$ cat config.mk
export PLATFORM = asap7
export DESIGN_NAME = bit_serial_logic_seq
export DESIGN_NICKNAME = d
export VERILOG_FILES = /design/src/rtl/bit_serial_logic_seq_pkg.sv /design/src/rtl/bit_serial_logic_seq_cell.sv /design/src/rtl/bit_serial_logic_seq.sv
export SDC_FILE = /design/constraint.sdc
export NUM_CORES = 1
export LEC_CHECK = 0
export BUFFER_PORTS_ARGS = -buffer_cell BUFx2_ASAP7_75t_R
export CAP_MARGIN = 10
export CORE_MARGIN = 2
export CORE_UTILIZATION = 41
export CORNER = WC
export DETAILED_ROUTE_END_ITERATION = 7
export PLACE_DENSITY_LB_ADDON = 0.1
export SLEW_MARGIN = 20
export SYNTH_ARGS = -nofsm -noshare
export SYNTH_HDL_FRONTEND = slang
export SYNTH_SLANG_ARGS = --single-unit
export TNS_END_PERCENT = 50
$ cat constraint.sdc
# times in ps, capacitances in fF
create_clock -name clk -period 730 [get_ports clk]
set_input_delay 73 -clock clk [delete_from_list [all_inputs] [get_ports clk]]
set_output_delay 73 -clock clk [all_outputs]
set_load 10 [all_outputs]
$ cat src/rtl/bit_serial_logic_seq_pkg.sv
// Shared definitions for the bit-serial logic sequencer: cell op encodings and FSM states.
package bit_serial_logic_seq_pkg;

  localparam logic [1:0] OP_AND    = 2'b00;
  localparam logic [1:0] OP_NOR    = 2'b01;
  localparam logic [1:0] OP_PASS_A = 2'b10;
  localparam logic [1:0] OP_ONE    = 2'b11;

  typedef enum logic [1:0] {
    StIdle  = 2'b00,
    StShift = 2'b01,
    StDone  = 2'b10
  } state_e;

endpackage

$ cat src/rtl/bit_serial_logic_seq_cell.sv
// Purely combinational 1-bit logic cell: AND / NOR / pass-A / const-1 selected by op.
module logic_bit_cell
  import bit_serial_logic_seq_pkg::*;
(
  input  logic       a_i,
  input  logic       b_i,
  input  logic [1:0] op_i,
  output logic       f_o
);

  always_comb begin
    f_o = 1'b0;
    unique case (op_i)
      OP_AND:    f_o = a_i & b_i;
      OP_NOR:    f_o = ~(a_i | b_i);
      OP_PASS_A: f_o = a_i;
      OP_ONE:    f_o = 1'b1;
      default:   f_o = 1'b0;
    endcase
  end

endmodule

$ cat src/rtl/bit_serial_logic_seq.sv
// Bit-serial front/back end around logic_bit_cell: latches operands, feeds one bit pair per
// clock LSB first, collects the result. Optional zero flag: BIT_SERIAL_LOGIC_ZERO_FLAG_EN.
module bit_serial_logic_seq
  import bit_serial_logic_seq_pkg::*;
#(
  parameter int unsigned WIDTH = 8
) (
  input  logic             clk,
  input  logic             rst,
  input  logic             start,
  input  logic [1:0]       op,
  input  logic [WIDTH-1:0] a_in,
  input  logic [WIDTH-1:0] b_in,
  output logic             busy,
  output logic             done,
`ifdef BIT_SERIAL_LOGIC_ZERO_FLAG_EN
  output logic             zero,
`endif
  output logic [WIDTH-1:0] result
);

  localparam int unsigned CntW = (WIDTH > 1) ? $clog2(WIDTH) : 1;

  state_e           state_q, state_d;
  logic [CntW-1:0]  cnt_q, cnt_d;
  logic [1:0]       op_q, op_d;
  logic [WIDTH-1:0] a_q, a_d, b_q, b_d;
  logic [WIDTH-1:0] acc_q, acc_d;
  logic [WIDTH-1:0] result_q, result_d;
  logic             cell_f;
`ifdef BIT_SERIAL_LOGIC_ZERO_FLAG_EN
  logic             zero_q, zero_d;
`endif

  logic_bit_cell u_cell (
    .a_i  (a_q[0]),
    .b_i  (b_q[0]),
    .op_i (op_q),
    .f_o  (cell_f)
  );

  always_comb begin
    state_d  = state_q;
    cnt_d    = cnt_q;
    op_d     = op_q;
    a_d      = a_q;
    b_d      = b_q;
    acc_d    = acc_q;
    result_d = result_q;
`ifdef BIT_SERIAL_LOGIC_ZERO_FLAG_EN
    zero_d   = zero_q;
`endif
    unique case (state_q)
      StIdle: begin
        if (start) begin
          a_d     = a_in;
          b_d     = b_in;
          op_d    = op;
          cnt_d   = '0;
          acc_d   = '0;
          state_d = StShift;
        end
      end
      StShift: begin
        a_d   = a_q >> 1;
        b_d   = b_q >> 1;
        acc_d = {cell_f, acc_q[WIDTH-1:1]};
        cnt_d = cnt_q + CntW'(1);
        // Last bit edge: publish the accumulator including the bit shifted in on this edge.
        if (cnt_q == CntW'(WIDTH - 1)) begin
          cnt_d    = '0;
          result_d = acc_d;
`ifdef BIT_SERIAL_LOGIC_ZERO_FLAG_EN
          zero_d   = (acc_d == '0);
`endif
          state_d  = StDone;
        end
      end
      StDone:  state_d = StIdle;
      default: state_d = StIdle;
    endcase
  end

  always_ff @(posedge clk) begin
    if (rst) begin
      state_q  <= StIdle;
      cnt_q    <= '0;
      op_q     <= '0;
      a_q      <= '0;
      b_q      <= '0;
      acc_q    <= '0;
      result_q <= '0;
`ifdef BIT_SERIAL_LOGIC_ZERO_FLAG_EN
      zero_q   <= 1'b0;
`endif
    end else begin
      state_q  <= state_d;
      cnt_q    <= cnt_d;
      op_q     <= op_d;
      a_q      <= a_d;
      b_q      <= b_d;
      acc_q    <= acc_d;
      result_q <= result_d;
`ifdef BIT_SERIAL_LOGIC_ZERO_FLAG_EN
      zero_q   <= zero_d;
`endif
    end
  end

  assign busy   = (state_q == StShift);
  assign done   = (state_q == StDone);
  assign result = result_q;
`ifdef BIT_SERIAL_LOGIC_ZERO_FLAG_EN
  assign zero   = zero_q;
`endif

endmodule

==> results.sh, run 1 <==
export IMPL_core_area_sq_um=58.8
export IMPL_worst_pin_slew_ps=229
export IMPL_grt_pass1_vias=1503
export IMPL_worst_path_buf_inv=3
export IMPL_reg2regPathDepth=6
export IMPL_initial_utilization_pct=43.0
export IMPL_num_vias=1601
export IMPL_syn_to_final_growth_pct=12.6
export IMPL_placed_area_sq_um=27.9
export IMPL_rsz0062_at_grt="false"
export IMPL_skew_ps=6.33
export IMPL_drc=0
export IMPL_post_cts_setup_buffers=0
export IMPL_cts_buffer_depth=2
export IMPL_dp_hpwl_um=329
export IMPL_ant_nets=0
export IMPL_holdBufCountCts=0
export IMPL_holdPathEnd="a_q[2]"
export IMPL_relSlewSlack_pct=28.3
export IMPL_num_rows=28
export IMPL_finalCritPeriodShare_pct=62.6
export IMPL_via_per_inst=6.30
export IMPL_ios=31
export IMPL_dp_cells=247
export IMPL_cts_resized=0
export IMPL_status="finished, final reports clean"
export IMPL_crit_chain="INVx1, NAND2x2, INVx1, BUFx2"
export IMPL_final_cell_mix="DFFHQNx1 (38), BUFx2 (37), INVx1 (19), NAND2x1 (18), OA21x2 (17)"
export IMPL_crit_required_ps=657
export IMPL_worstHoldStart="a_in[2]"
export IMPL_gr_usage_all_layers_pct=4.02
export IMPL_synth_top_cell_area_share_pct=43.9
export IMPL_yosys_area_top_type="DFFHQNx1"
export IMPL_ys_types=26
export IMPL_drv_slew=0
export IMPL_power_density_mw_per_mm2=3080
export IMPL_ctsHtreeMaxLevel=2
export IMPL_dieArea_sq_um=140
export IMPL_diodes=0
export IMPL_finalHoldViolations=0
export IMPL_clk_pin_slew_ps=50
export IMPL_grt_overflow_total=0
export IMPL_ys_warn_count=1
export IMPL_clk_latency_ps=76
export IMPL_drive_above_1_share_pct=38.4
export IMPL_setup_slack_ps=273
export IMPL_r2r_start="state_q[0]"
export IMPL_startpoint_type="register"
export IMPL_stdcell_area_sq_um=28.4
export IMPL_leakage_nw=318
export IMPL_rrSetupSlack_ps=342
export IMPL_cts_buffers=5
export IMPL_min_period_ps=457
export IMPL_ys_ff_latch=38
export IMPL_final_common_cell="DFFHQNx1"
export IMPL_whs_path_depth=3
export IMPL_max_cap_violations=0
export IMPL_fin_nets=219
export IMPL_endpoint_kind="output port"
export IMPL_clock_fmax_mhz=2190
export IMPL_cts_tree="done"
export IMPL_syn_nets=197
export IMPL_cts_sinks=38
export IMPL_fin_setup_tns_ps=0
export IMPL_grt_pass1_wl_um=717
export IMPL_synthCells=176
export IMPL_critPathSlowestCell="DFFHQNx1"
export IMPL_crit_family="buffers and inverters"
export IMPL_path_common_cell="INVx1"
export IMPL_irDropWorstVdd_uv=667
export IMPL_layout_cells_non_filler=254
export IMPL_wl_um=442
export IMPL_critPathMaxFanout=11
export IMPL_pre_cts_ws_ps=350
export IMPL_cts_root_buffer="BUFx2"
export IMPL_ys_seq_area_share_pct=43.9
export IMPL_floorplan_die_height_um=11.8
export IMPL_synth_area_sq_um=25.3
export IMPL_portBuffers=30
export IMPL_criticalPathCategory="register to output port"
export IMPL_drt_initial_drc_count=45
export IMPL_wl_per_cell_um=1.74
export IMPL_synth_area_leaders="DFFHQNx1 (44%), AOI221x1 (11%), OA21x2 (6.9%)"
export IMPL_grt_max_degree=26
export IMPL_hold_slack_ps=32.3
export IMPL_die_x_um=11.8
export IMPL_worstPathArrival_ps=384
export IMPL_gp_routability_congestion=0.526
export IMPL_avgSynthCellArea_sq_um=0.143
export IMPL_crit_path_max_incr_delay_ps=105
export IMPL_dr_pass1_iters=4
export IMPL_r2r_end="a_q[1]"
export IMPL_min_path_type="primary input to register"
export IMPL_finalSetupViolCount=0
-- how the worst max path moves through the flow --
| stage | from | end | cells after the start |
|---|---|---|---|
| finish | state_q[0] | busy | 4 |
| global route | state_q[0] | busy | 4 |
| CTS | state_q[0] | busy | 4 |
| detailed placement | rst | op_q[1] | 3 |
| global placement | state_q[0] | busy | 4 |
| floorplan | state_q[0] | acc_q[7] | 5 |
-- registers in the layout, summed over array words and instances, names as in the netlist --
| register | count |
|---|---|
| op_q | 2 |
| result | 8 |
| cnt_q | 3 |
| a_q | 8 |
| acc_q | 7 |
| b_q | 8 |
| state_q | 2 |
-- tightest hold or removal path: cells and delay by family --
family	cells	cell delay [ps]
buffers and inverters	1	24
AOI/OAI and AO/OA	1	21
and+or+nand+nor	1	17
-- metal layers --
metal	wire length [um]	share of wire, %	track usage (%)
M2	197	45	9.17
M7	0	0	0
M6	0	0	0
M3	192	43	7.15
M5	18	4.1	1.45
M4	33	7.5	1.99
-- Yosys cell counts, drive strengths merged --
cell     n
AND2     9
AND3     1
AND4     1
AO21     3
AO32     1
AOI21    1
AOI211   1
AOI221  14
BUF     17
DFFHQN  38
INV     20
NAND2   19
NOR2     2
OA21    17
OA211    5
OAI21    6
OAI22    8
OR2      2
OR3     10
OR4      1
-- area by class of cell --
| cell class | instances | area (sq um) |
|---|---|---|
| Multi-Input combinational cell | 101 | 11.8 |
| Sequential cell | 38 | 11.1 |
| Inverter | 20 | 0.889 |
| Tap cell | 56 | 1.63 |
| Timing Repair Buffer | 32 | 2.48 |
| Clock buffer | 7 | 0.510 |
| Fill cell | 321 | 30.4 |
-- stage by stage --
step | total power, mW | util (%)
4_1_cts | 0.0882 | 48.4
2_1_floorplan | 0.0653 | -
3_5_place_dp | 0.0677 | 47.5
3_3_place_gp | 0.0671 | 47.0
6_report | 0.0876 | 48.4
5_1_grt | 0.0903 | 48.4
-- power by group --
part | switching [mW] | leakage, nW | internal [mW]
clock | 0.0144 | 6.60 | 0.00756
sequential | 0.00167 | 102 | 0.0508
combinational | 0.00691 | 209 | 0.00584
-- logic make-up after synthesis --
kind of cell	Yosys count	share of synthesized area (%)
AOI/OAI and AO/OA	56	30.5
buffers and inverters	37	9.24
DFF	38	43.9
and+or+nand+nor	45	16.3
(Power assumes the default switching activity.)
==> run 2, diff against run 1 <==
- clock period: 730 -> 469 ps (I/O delays scaled with it)
==> run 2 against run 1 <==
Effect of this change: register-to-register slack worse by 260 ps; worst setup slack worse by 240 ps; flip-flop and latch count stayed put; clock power is 67% higher; sequential share of layout area is 0.84 points lower; critical path type unchanged.
==> results.sh, run 2 (synthesis gave the netlist of run 1 again) <==
export IMPL_status="finished, final reports clean"
export IMPL_crit_path_max_incr_delay_ps=107
export IMPL_cts_sinks=38
export IMPL_grt_pass1_vias=1471
export IMPL_num_rows=28
export IMPL_m4WireLength_um=31
export IMPL_path_common_cell="INVx1"
export IMPL_grt_max_degree=26
export IMPL_whs_path_depth=3
export IMPL_grt_pass1_wl_um=730
export IMPL_num_vias=1611
export IMPL_wl_per_cell_um=1.75
export IMPL_reg2regPathDepth=5
export IMPL_clkPwrFrac_pct=26.4
export IMPL_clock_fmax_mhz=2300
export IMPL_drt_initial_drc_count=68
export IMPL_grt_overflow_total=0
export IMPL_rsz0062_at_grt="false"
export IMPL_gr_usage_all_layers_pct=4.08
export IMPL_fill_cells=306
export IMPL_finalHoldViolations=0
export IMPL_power_total_uw=139
export IMPL_worstSetupPathDepth=4
export IMPL_drv_slew=0
export IMPL_rrSetupSlack_ps=84
export IMPL_cts_root_buffer="BUFx2"
export IMPL_final_common_cell="BUFx2"
export IMPL_worst_path_buf_inv=3
export IMPL_dr_wl_m3_um=196
export IMPL_leakage_nw=325
export IMPL_clk_latency_ps=79
export IMPL_min_path_type="primary input to register"
export IMPL_floorplan_die_height_um=11.8
export IMPL_ios=31
export IMPL_critPathSlowestCell="DFFHQNx1"
export IMPL_power_density_mw_per_mm2=4790
export IMPL_r2r_start="state_q[0]"
export IMPL_fin_nets=228
export IMPL_power_frac_seq_pct=58.8
export IMPL_drc=0
export IMPL_wl_um=462
export IMPL_max_cap_violations=0
export IMPL_relSlewSlack_pct=49.8
export IMPL_fin_util_pct=49.4
export IMPL_p_int_uw=101
export IMPL_worstPathArrival_ps=388
export IMPL_drive_above_1_share_pct=41.3
export IMPL_skew_ps=8.60
export IMPL_critPathMaxFanout=13
export IMPL_register_area_sq_um=11.1
export IMPL_die_x_um=11.8
export IMPL_via_per_inst=6.10
export IMPL_clk_pin_slew_ps=56
export IMPL_worst_pin_slew_ps=161
export IMPL_worstHoldStart="a_in[6]"
export IMPL_stdcell_area_sq_um=29.1
export IMPL_wl_m2_um=213
export IMPL_irDropWorstVdd_uv=1210
export IMPL_cts_tree="done"
export IMPL_portBuffers=30
export IMPL_multi_input_area_sq_um=11.8
export IMPL_syn_to_final_growth_pct=15.1
export IMPL_ant_nets=0
export IMPL_finalSetupViolCount=0
export IMPL_initial_utilization_pct=43.0
export IMPL_fin_setup_tns_ps=0
export IMPL_ctsHtreeMaxLevel=2
export IMPL_crit_family="buffers and inverters"
export IMPL_placed_area_sq_um=27.9
export IMPL_dp_hpwl_um=338
export IMPL_gp_routability_congestion=0.539
export IMPL_dr_pass1_iters=3
export IMPL_p_sw_uw=37.9
export IMPL_cts_buffer_depth=2
export IMPL_min_period_ps=434
export IMPL_final_cell_mix="BUFx2 (47), DFFHQNx1 (38), INVx1 (19), NAND2x1 (18), OA21x2 (17)"
export IMPL_pwr_share_comb_pct=14.8
export IMPL_post_cts_setup_buffers=0
export IMPL_cts_buffers=5
export IMPL_core_area_sq_um=58.8
export IMPL_crit_required_ps=422
export IMPL_r2r_end="b_q[4]"
export IMPL_diodes=0
export IMPL_endpoint_kind="output port"
export IMPL_finalCritPeriodShare_pct=92.6
export IMPL_criticalPathCategory="register to output port"
export IMPL_p_sw_share_pct=27.2
export IMPL_dieArea_sq_um=140
export IMPL_top_layer="M5"
export IMPL_holdPathEnd="a_q[6]"
export IMPL_startpoint_type="register"
export IMPL_crit_chain="INVx1, NAND2x2, INVx1, BUFx2"
[run 2: changes by cell type in the layout (fill, tap and decap cells not counted)]
cell,previous run,this run
BUFx2,37,47
BUFx6f,2,0
BUFx5,0,1
INVx3,0,1
[run 2: layout make-up]
cell class / count / area share (%)
Clock buffer: 7 / 1.76
Multi-Input combinational cell: 101 / 40.7
Clock inverter: 1 / 0.251
Inverter: 20 / 3.06
Timing Repair Buffer: 41 / 10.4
Tap cell: 56 / 5.62
Sequential cell: 38 / 38.1
[run 2: per-stage QoR]
step	hold WS (ps)	setup WS, ps	instances
floorplan	61.7	114	176
global placement	88.9	110	248
detailed placement	88.8	100	248
CTS	0.963	32.4	258
global route	0.465	12.9	264
finish	4.91	34.5	264
[run 2: how the worst max path moves through the flow]
stage | start | to | slack [ps]
5_1_grt | state_q[0] | busy | 13
3_5_place_dp | state_q[0] | b_q[4] | 100
3_3_place_gp | state_q[0] | b_q[0] | 110
2_1_floorplan | state_q[0] | acc_q[7] | 114
6_report | state_q[0] | busy | 35
4_1_cts | state_q[0] | busy | 32
[run 2: repair_timing]
action	CTS	global route
hold endpoints to repair	2	6
gates resized for setup	0	0
hold buffers	2	6
[run 2: power groups by stage]
stage	clock, mW	sequential (mW)	combinational, mW
finish	0.0367	0.0819	0.0207
global route	0.0397	0.0821	0.0218
CTS	0.0373	0.0819	0.0202
detailed placement	0	0.0850	0.0199
global placement	0	0.0850	0.0195
floorplan	0	0.0846	0.0168
[run 2: worst min-delay path, cell delays in order]
cell and delay (ps):
BUFx2 24, NAND2x1 18, AOI221x1 22
[run 2: per-layer routing]
layer  up-vias  track usage (%)
M7           -                0
M4          20             1.99
M2         862             9.66
M1         667                -
M6           0                0
M3          62             6.99
M5           0             1.42
==> run 3, diff against run 2 <==
- CORE_MARGIN: 2 -> unset
- clock period: 469 -> 490 ps (I/O delays scaled with it)
==> run 3 against run 2 <==
Effect of this change: clock power decreased by 11%; non-clock buffer count fell by 8; cell count fell by 3.8%; first-iteration DRC count down 82%; largest cell class unchanged; largest power group unchanged.
==> results.sh, run 3 (synthesis gave the netlist of run 1 again) <==
export IMPL_status="finished, final reports clean"
export IMPL_finalHoldViolations=0
export IMPL_clk_pin_slew_ps=52
export IMPL_via_per_inst=6.26
export IMPL_fin_util_pct=48.3
export IMPL_die_x_um=9.85
export IMPL_layout_cells_non_filler=254
export IMPL_grt_pass1_vias=1509
export IMPL_syn_to_final_growth_pct=12.5
export IMPL_clkPwrFrac_pct=25.1
export IMPL_placed_area_sq_um=27.8
export IMPL_grt_max_degree=26
export IMPL_holdBufCountCts=1
export IMPL_drt_initial_drc_count=12
export IMPL_startpoint_type="register"
export IMPL_post_cts_setup_buffers=0
export IMPL_min_path_type="primary input to register"
export IMPL_grt_pass1_wl_um=682
export IMPL_crit_path_max_incr_delay_ps=106
export IMPL_power_density_mw_per_mm2=4580
export IMPL_p_int_uw=95.4
export IMPL_ctsHtreeMaxLevel=2
export IMPL_worstSetupPathDepth=4
export IMPL_worst_path_buf_inv=3
export IMPL_p_sw_share_pct=26.4
export IMPL_core_area_sq_um=58.8
export IMPL_worst_pin_slew_ps=227
export IMPL_crit_required_ps=441
export IMPL_r2r_end="a_q[3]"
export IMPL_startpoint="state_q[0]"
export IMPL_criticalPathCategory="register to output port"
export IMPL_path_common_cell="INVx1"
export IMPL_critPathMaxFanout=20
export IMPL_p_sw_uw=34.3
export IMPL_num_rows=28
export IMPL_setup_slack_ps=39.6
export IMPL_worstPathArrival_ps=401
export IMPL_crit_family="buffers and inverters"
export IMPL_dieArea_sq_um=97.0
export IMPL_fin_nets=220
export IMPL_dr_pass1_iters=3
export IMPL_gr_usage_all_layers_pct=5.41
export IMPL_pre_cts_ws_ps=126
export IMPL_stdcell_area_sq_um=28.4
export IMPL_leakage_nw=317
export IMPL_reg2regPathDepth=5
export IMPL_skew_ps=8.07
export IMPL_ant_nets=0
export IMPL_portBuffers=30
export IMPL_final_cell_mix="DFFHQNx1 (38), BUFx2 (37), INVx1 (19), NAND2x1 (18), OA21x2 (17)"
export IMPL_critPathSlowestCell="DFFHQNx1"
export IMPL_wl_um=410
export IMPL_clock_fmax_mhz=2220
export IMPL_r2r_start="state_q[0]"
export IMPL_diodes=0
export IMPL_cts_buffers=5
export IMPL_floorplan_die_height_um=9.85
export IMPL_rrSetupSlack_ps=116
export IMPL_fill_cells=302
export IMPL_cts_root_buffer="BUFx2"
export IMPL_cts_tree="done"
export IMPL_multi_input_area_sq_um=11.8
export IMPL_grt_overflow_total=0
export IMPL_final_common_cell="DFFHQNx1"
export IMPL_wl_per_cell_um=1.61
export IMPL_dp_hpwl_um=295
export IMPL_finalCritPeriodShare_pct=91.9
export IMPL_register_area_sq_um=11.1
export IMPL_num_vias=1591
export IMPL_initial_utilization_pct=43.0
export IMPL_drv_slew=0
export IMPL_clk_latency_ps=77
export IMPL_cts_resized=0
export IMPL_crit_path_end="busy"
export IMPL_hold_slack_ps=8.68
export IMPL_crit_chain="INVx1, NAND2x2, INVx1, BUFx2"
export IMPL_drive_above_1_share_pct=38.4
export IMPL_cts_sinks=38
export IMPL_power_total_uw=130
export IMPL_gp_routability_congestion=0.515
export IMPL_finalSetupViolCount=0
export IMPL_power_frac_seq_pct=60.2
export IMPL_dp_cells=247
export IMPL_endpoint_kind="output port"
export IMPL_max_cap_violations=0
export IMPL_pwr_share_comb_pct=14.7
export IMPL_ios=31
export IMPL_drc=0
export IMPL_irDropWorstVdd_uv=1040
export IMPL_min_period_ps=450
export IMPL_relSlewSlack_pct=29.0
export IMPL_fin_setup_tns_ps=0
export IMPL_cts_buffer_depth=2
export IMPL_rsz0062_at_grt="false"
run 3: cell types whose count changed in the layout (fill, tap and decap cells not counted), sizes merged:
cell and delta:
INV -1, BUF -9
run 3: area by class of cell:
class	instances	share of cell area, %
Multi-Input combinational cell	101	41.7
Sequential cell	38	39.0
Timing Repair Buffer	33	8.73
Tap cell	56	5.75
Inverter	20	3.13
Clock buffer	6	1.69
run 3: power groups by stage:
stage / combinational (mW) / clock, mW / sequential [mW]
global route: 0.0200 / 0.0351 / 0.0785
global placement: 0.0188 / 0 / 0.0813
floorplan: 0.0161 / 0 / 0.0810
CTS: 0.0192 / 0.0335 / 0.0783
detailed placement: 0.0190 / 0 / 0.0813
finish: 0.0190 / 0.0326 / 0.0783
run 3: how the worst min path moves through the flow:
stage,depth (start not counted),from,slack (ps),to
CTS,3,a_in[6],6,a_q[6]
global placement,1,a_q[4],89,a_q[4]
global route,3,a_in[6],3,a_q[6]
floorplan,2,rst,64,result[1]
finish,3,a_in[5],9,a_q[5]
detailed placement,1,a_q[6],88,a_q[6]
run 3: routing by layer:
layer	vias to the layer above	wire [um]	GRT usage (%)
M1	649	-	-
M2	849	178	12.4
M3	72	179	9.34
M4	21	33	2.54
M5	0	19	2.39
M6	0	0	0
M7	-	0	0
run 3: worst reg2reg max path, delay by kind of cell, from the launching register on:
family	cells	stage delay [ps]
compound gates	2	70
flops	1	107
simple gates	1	62
buf+inv	2	110
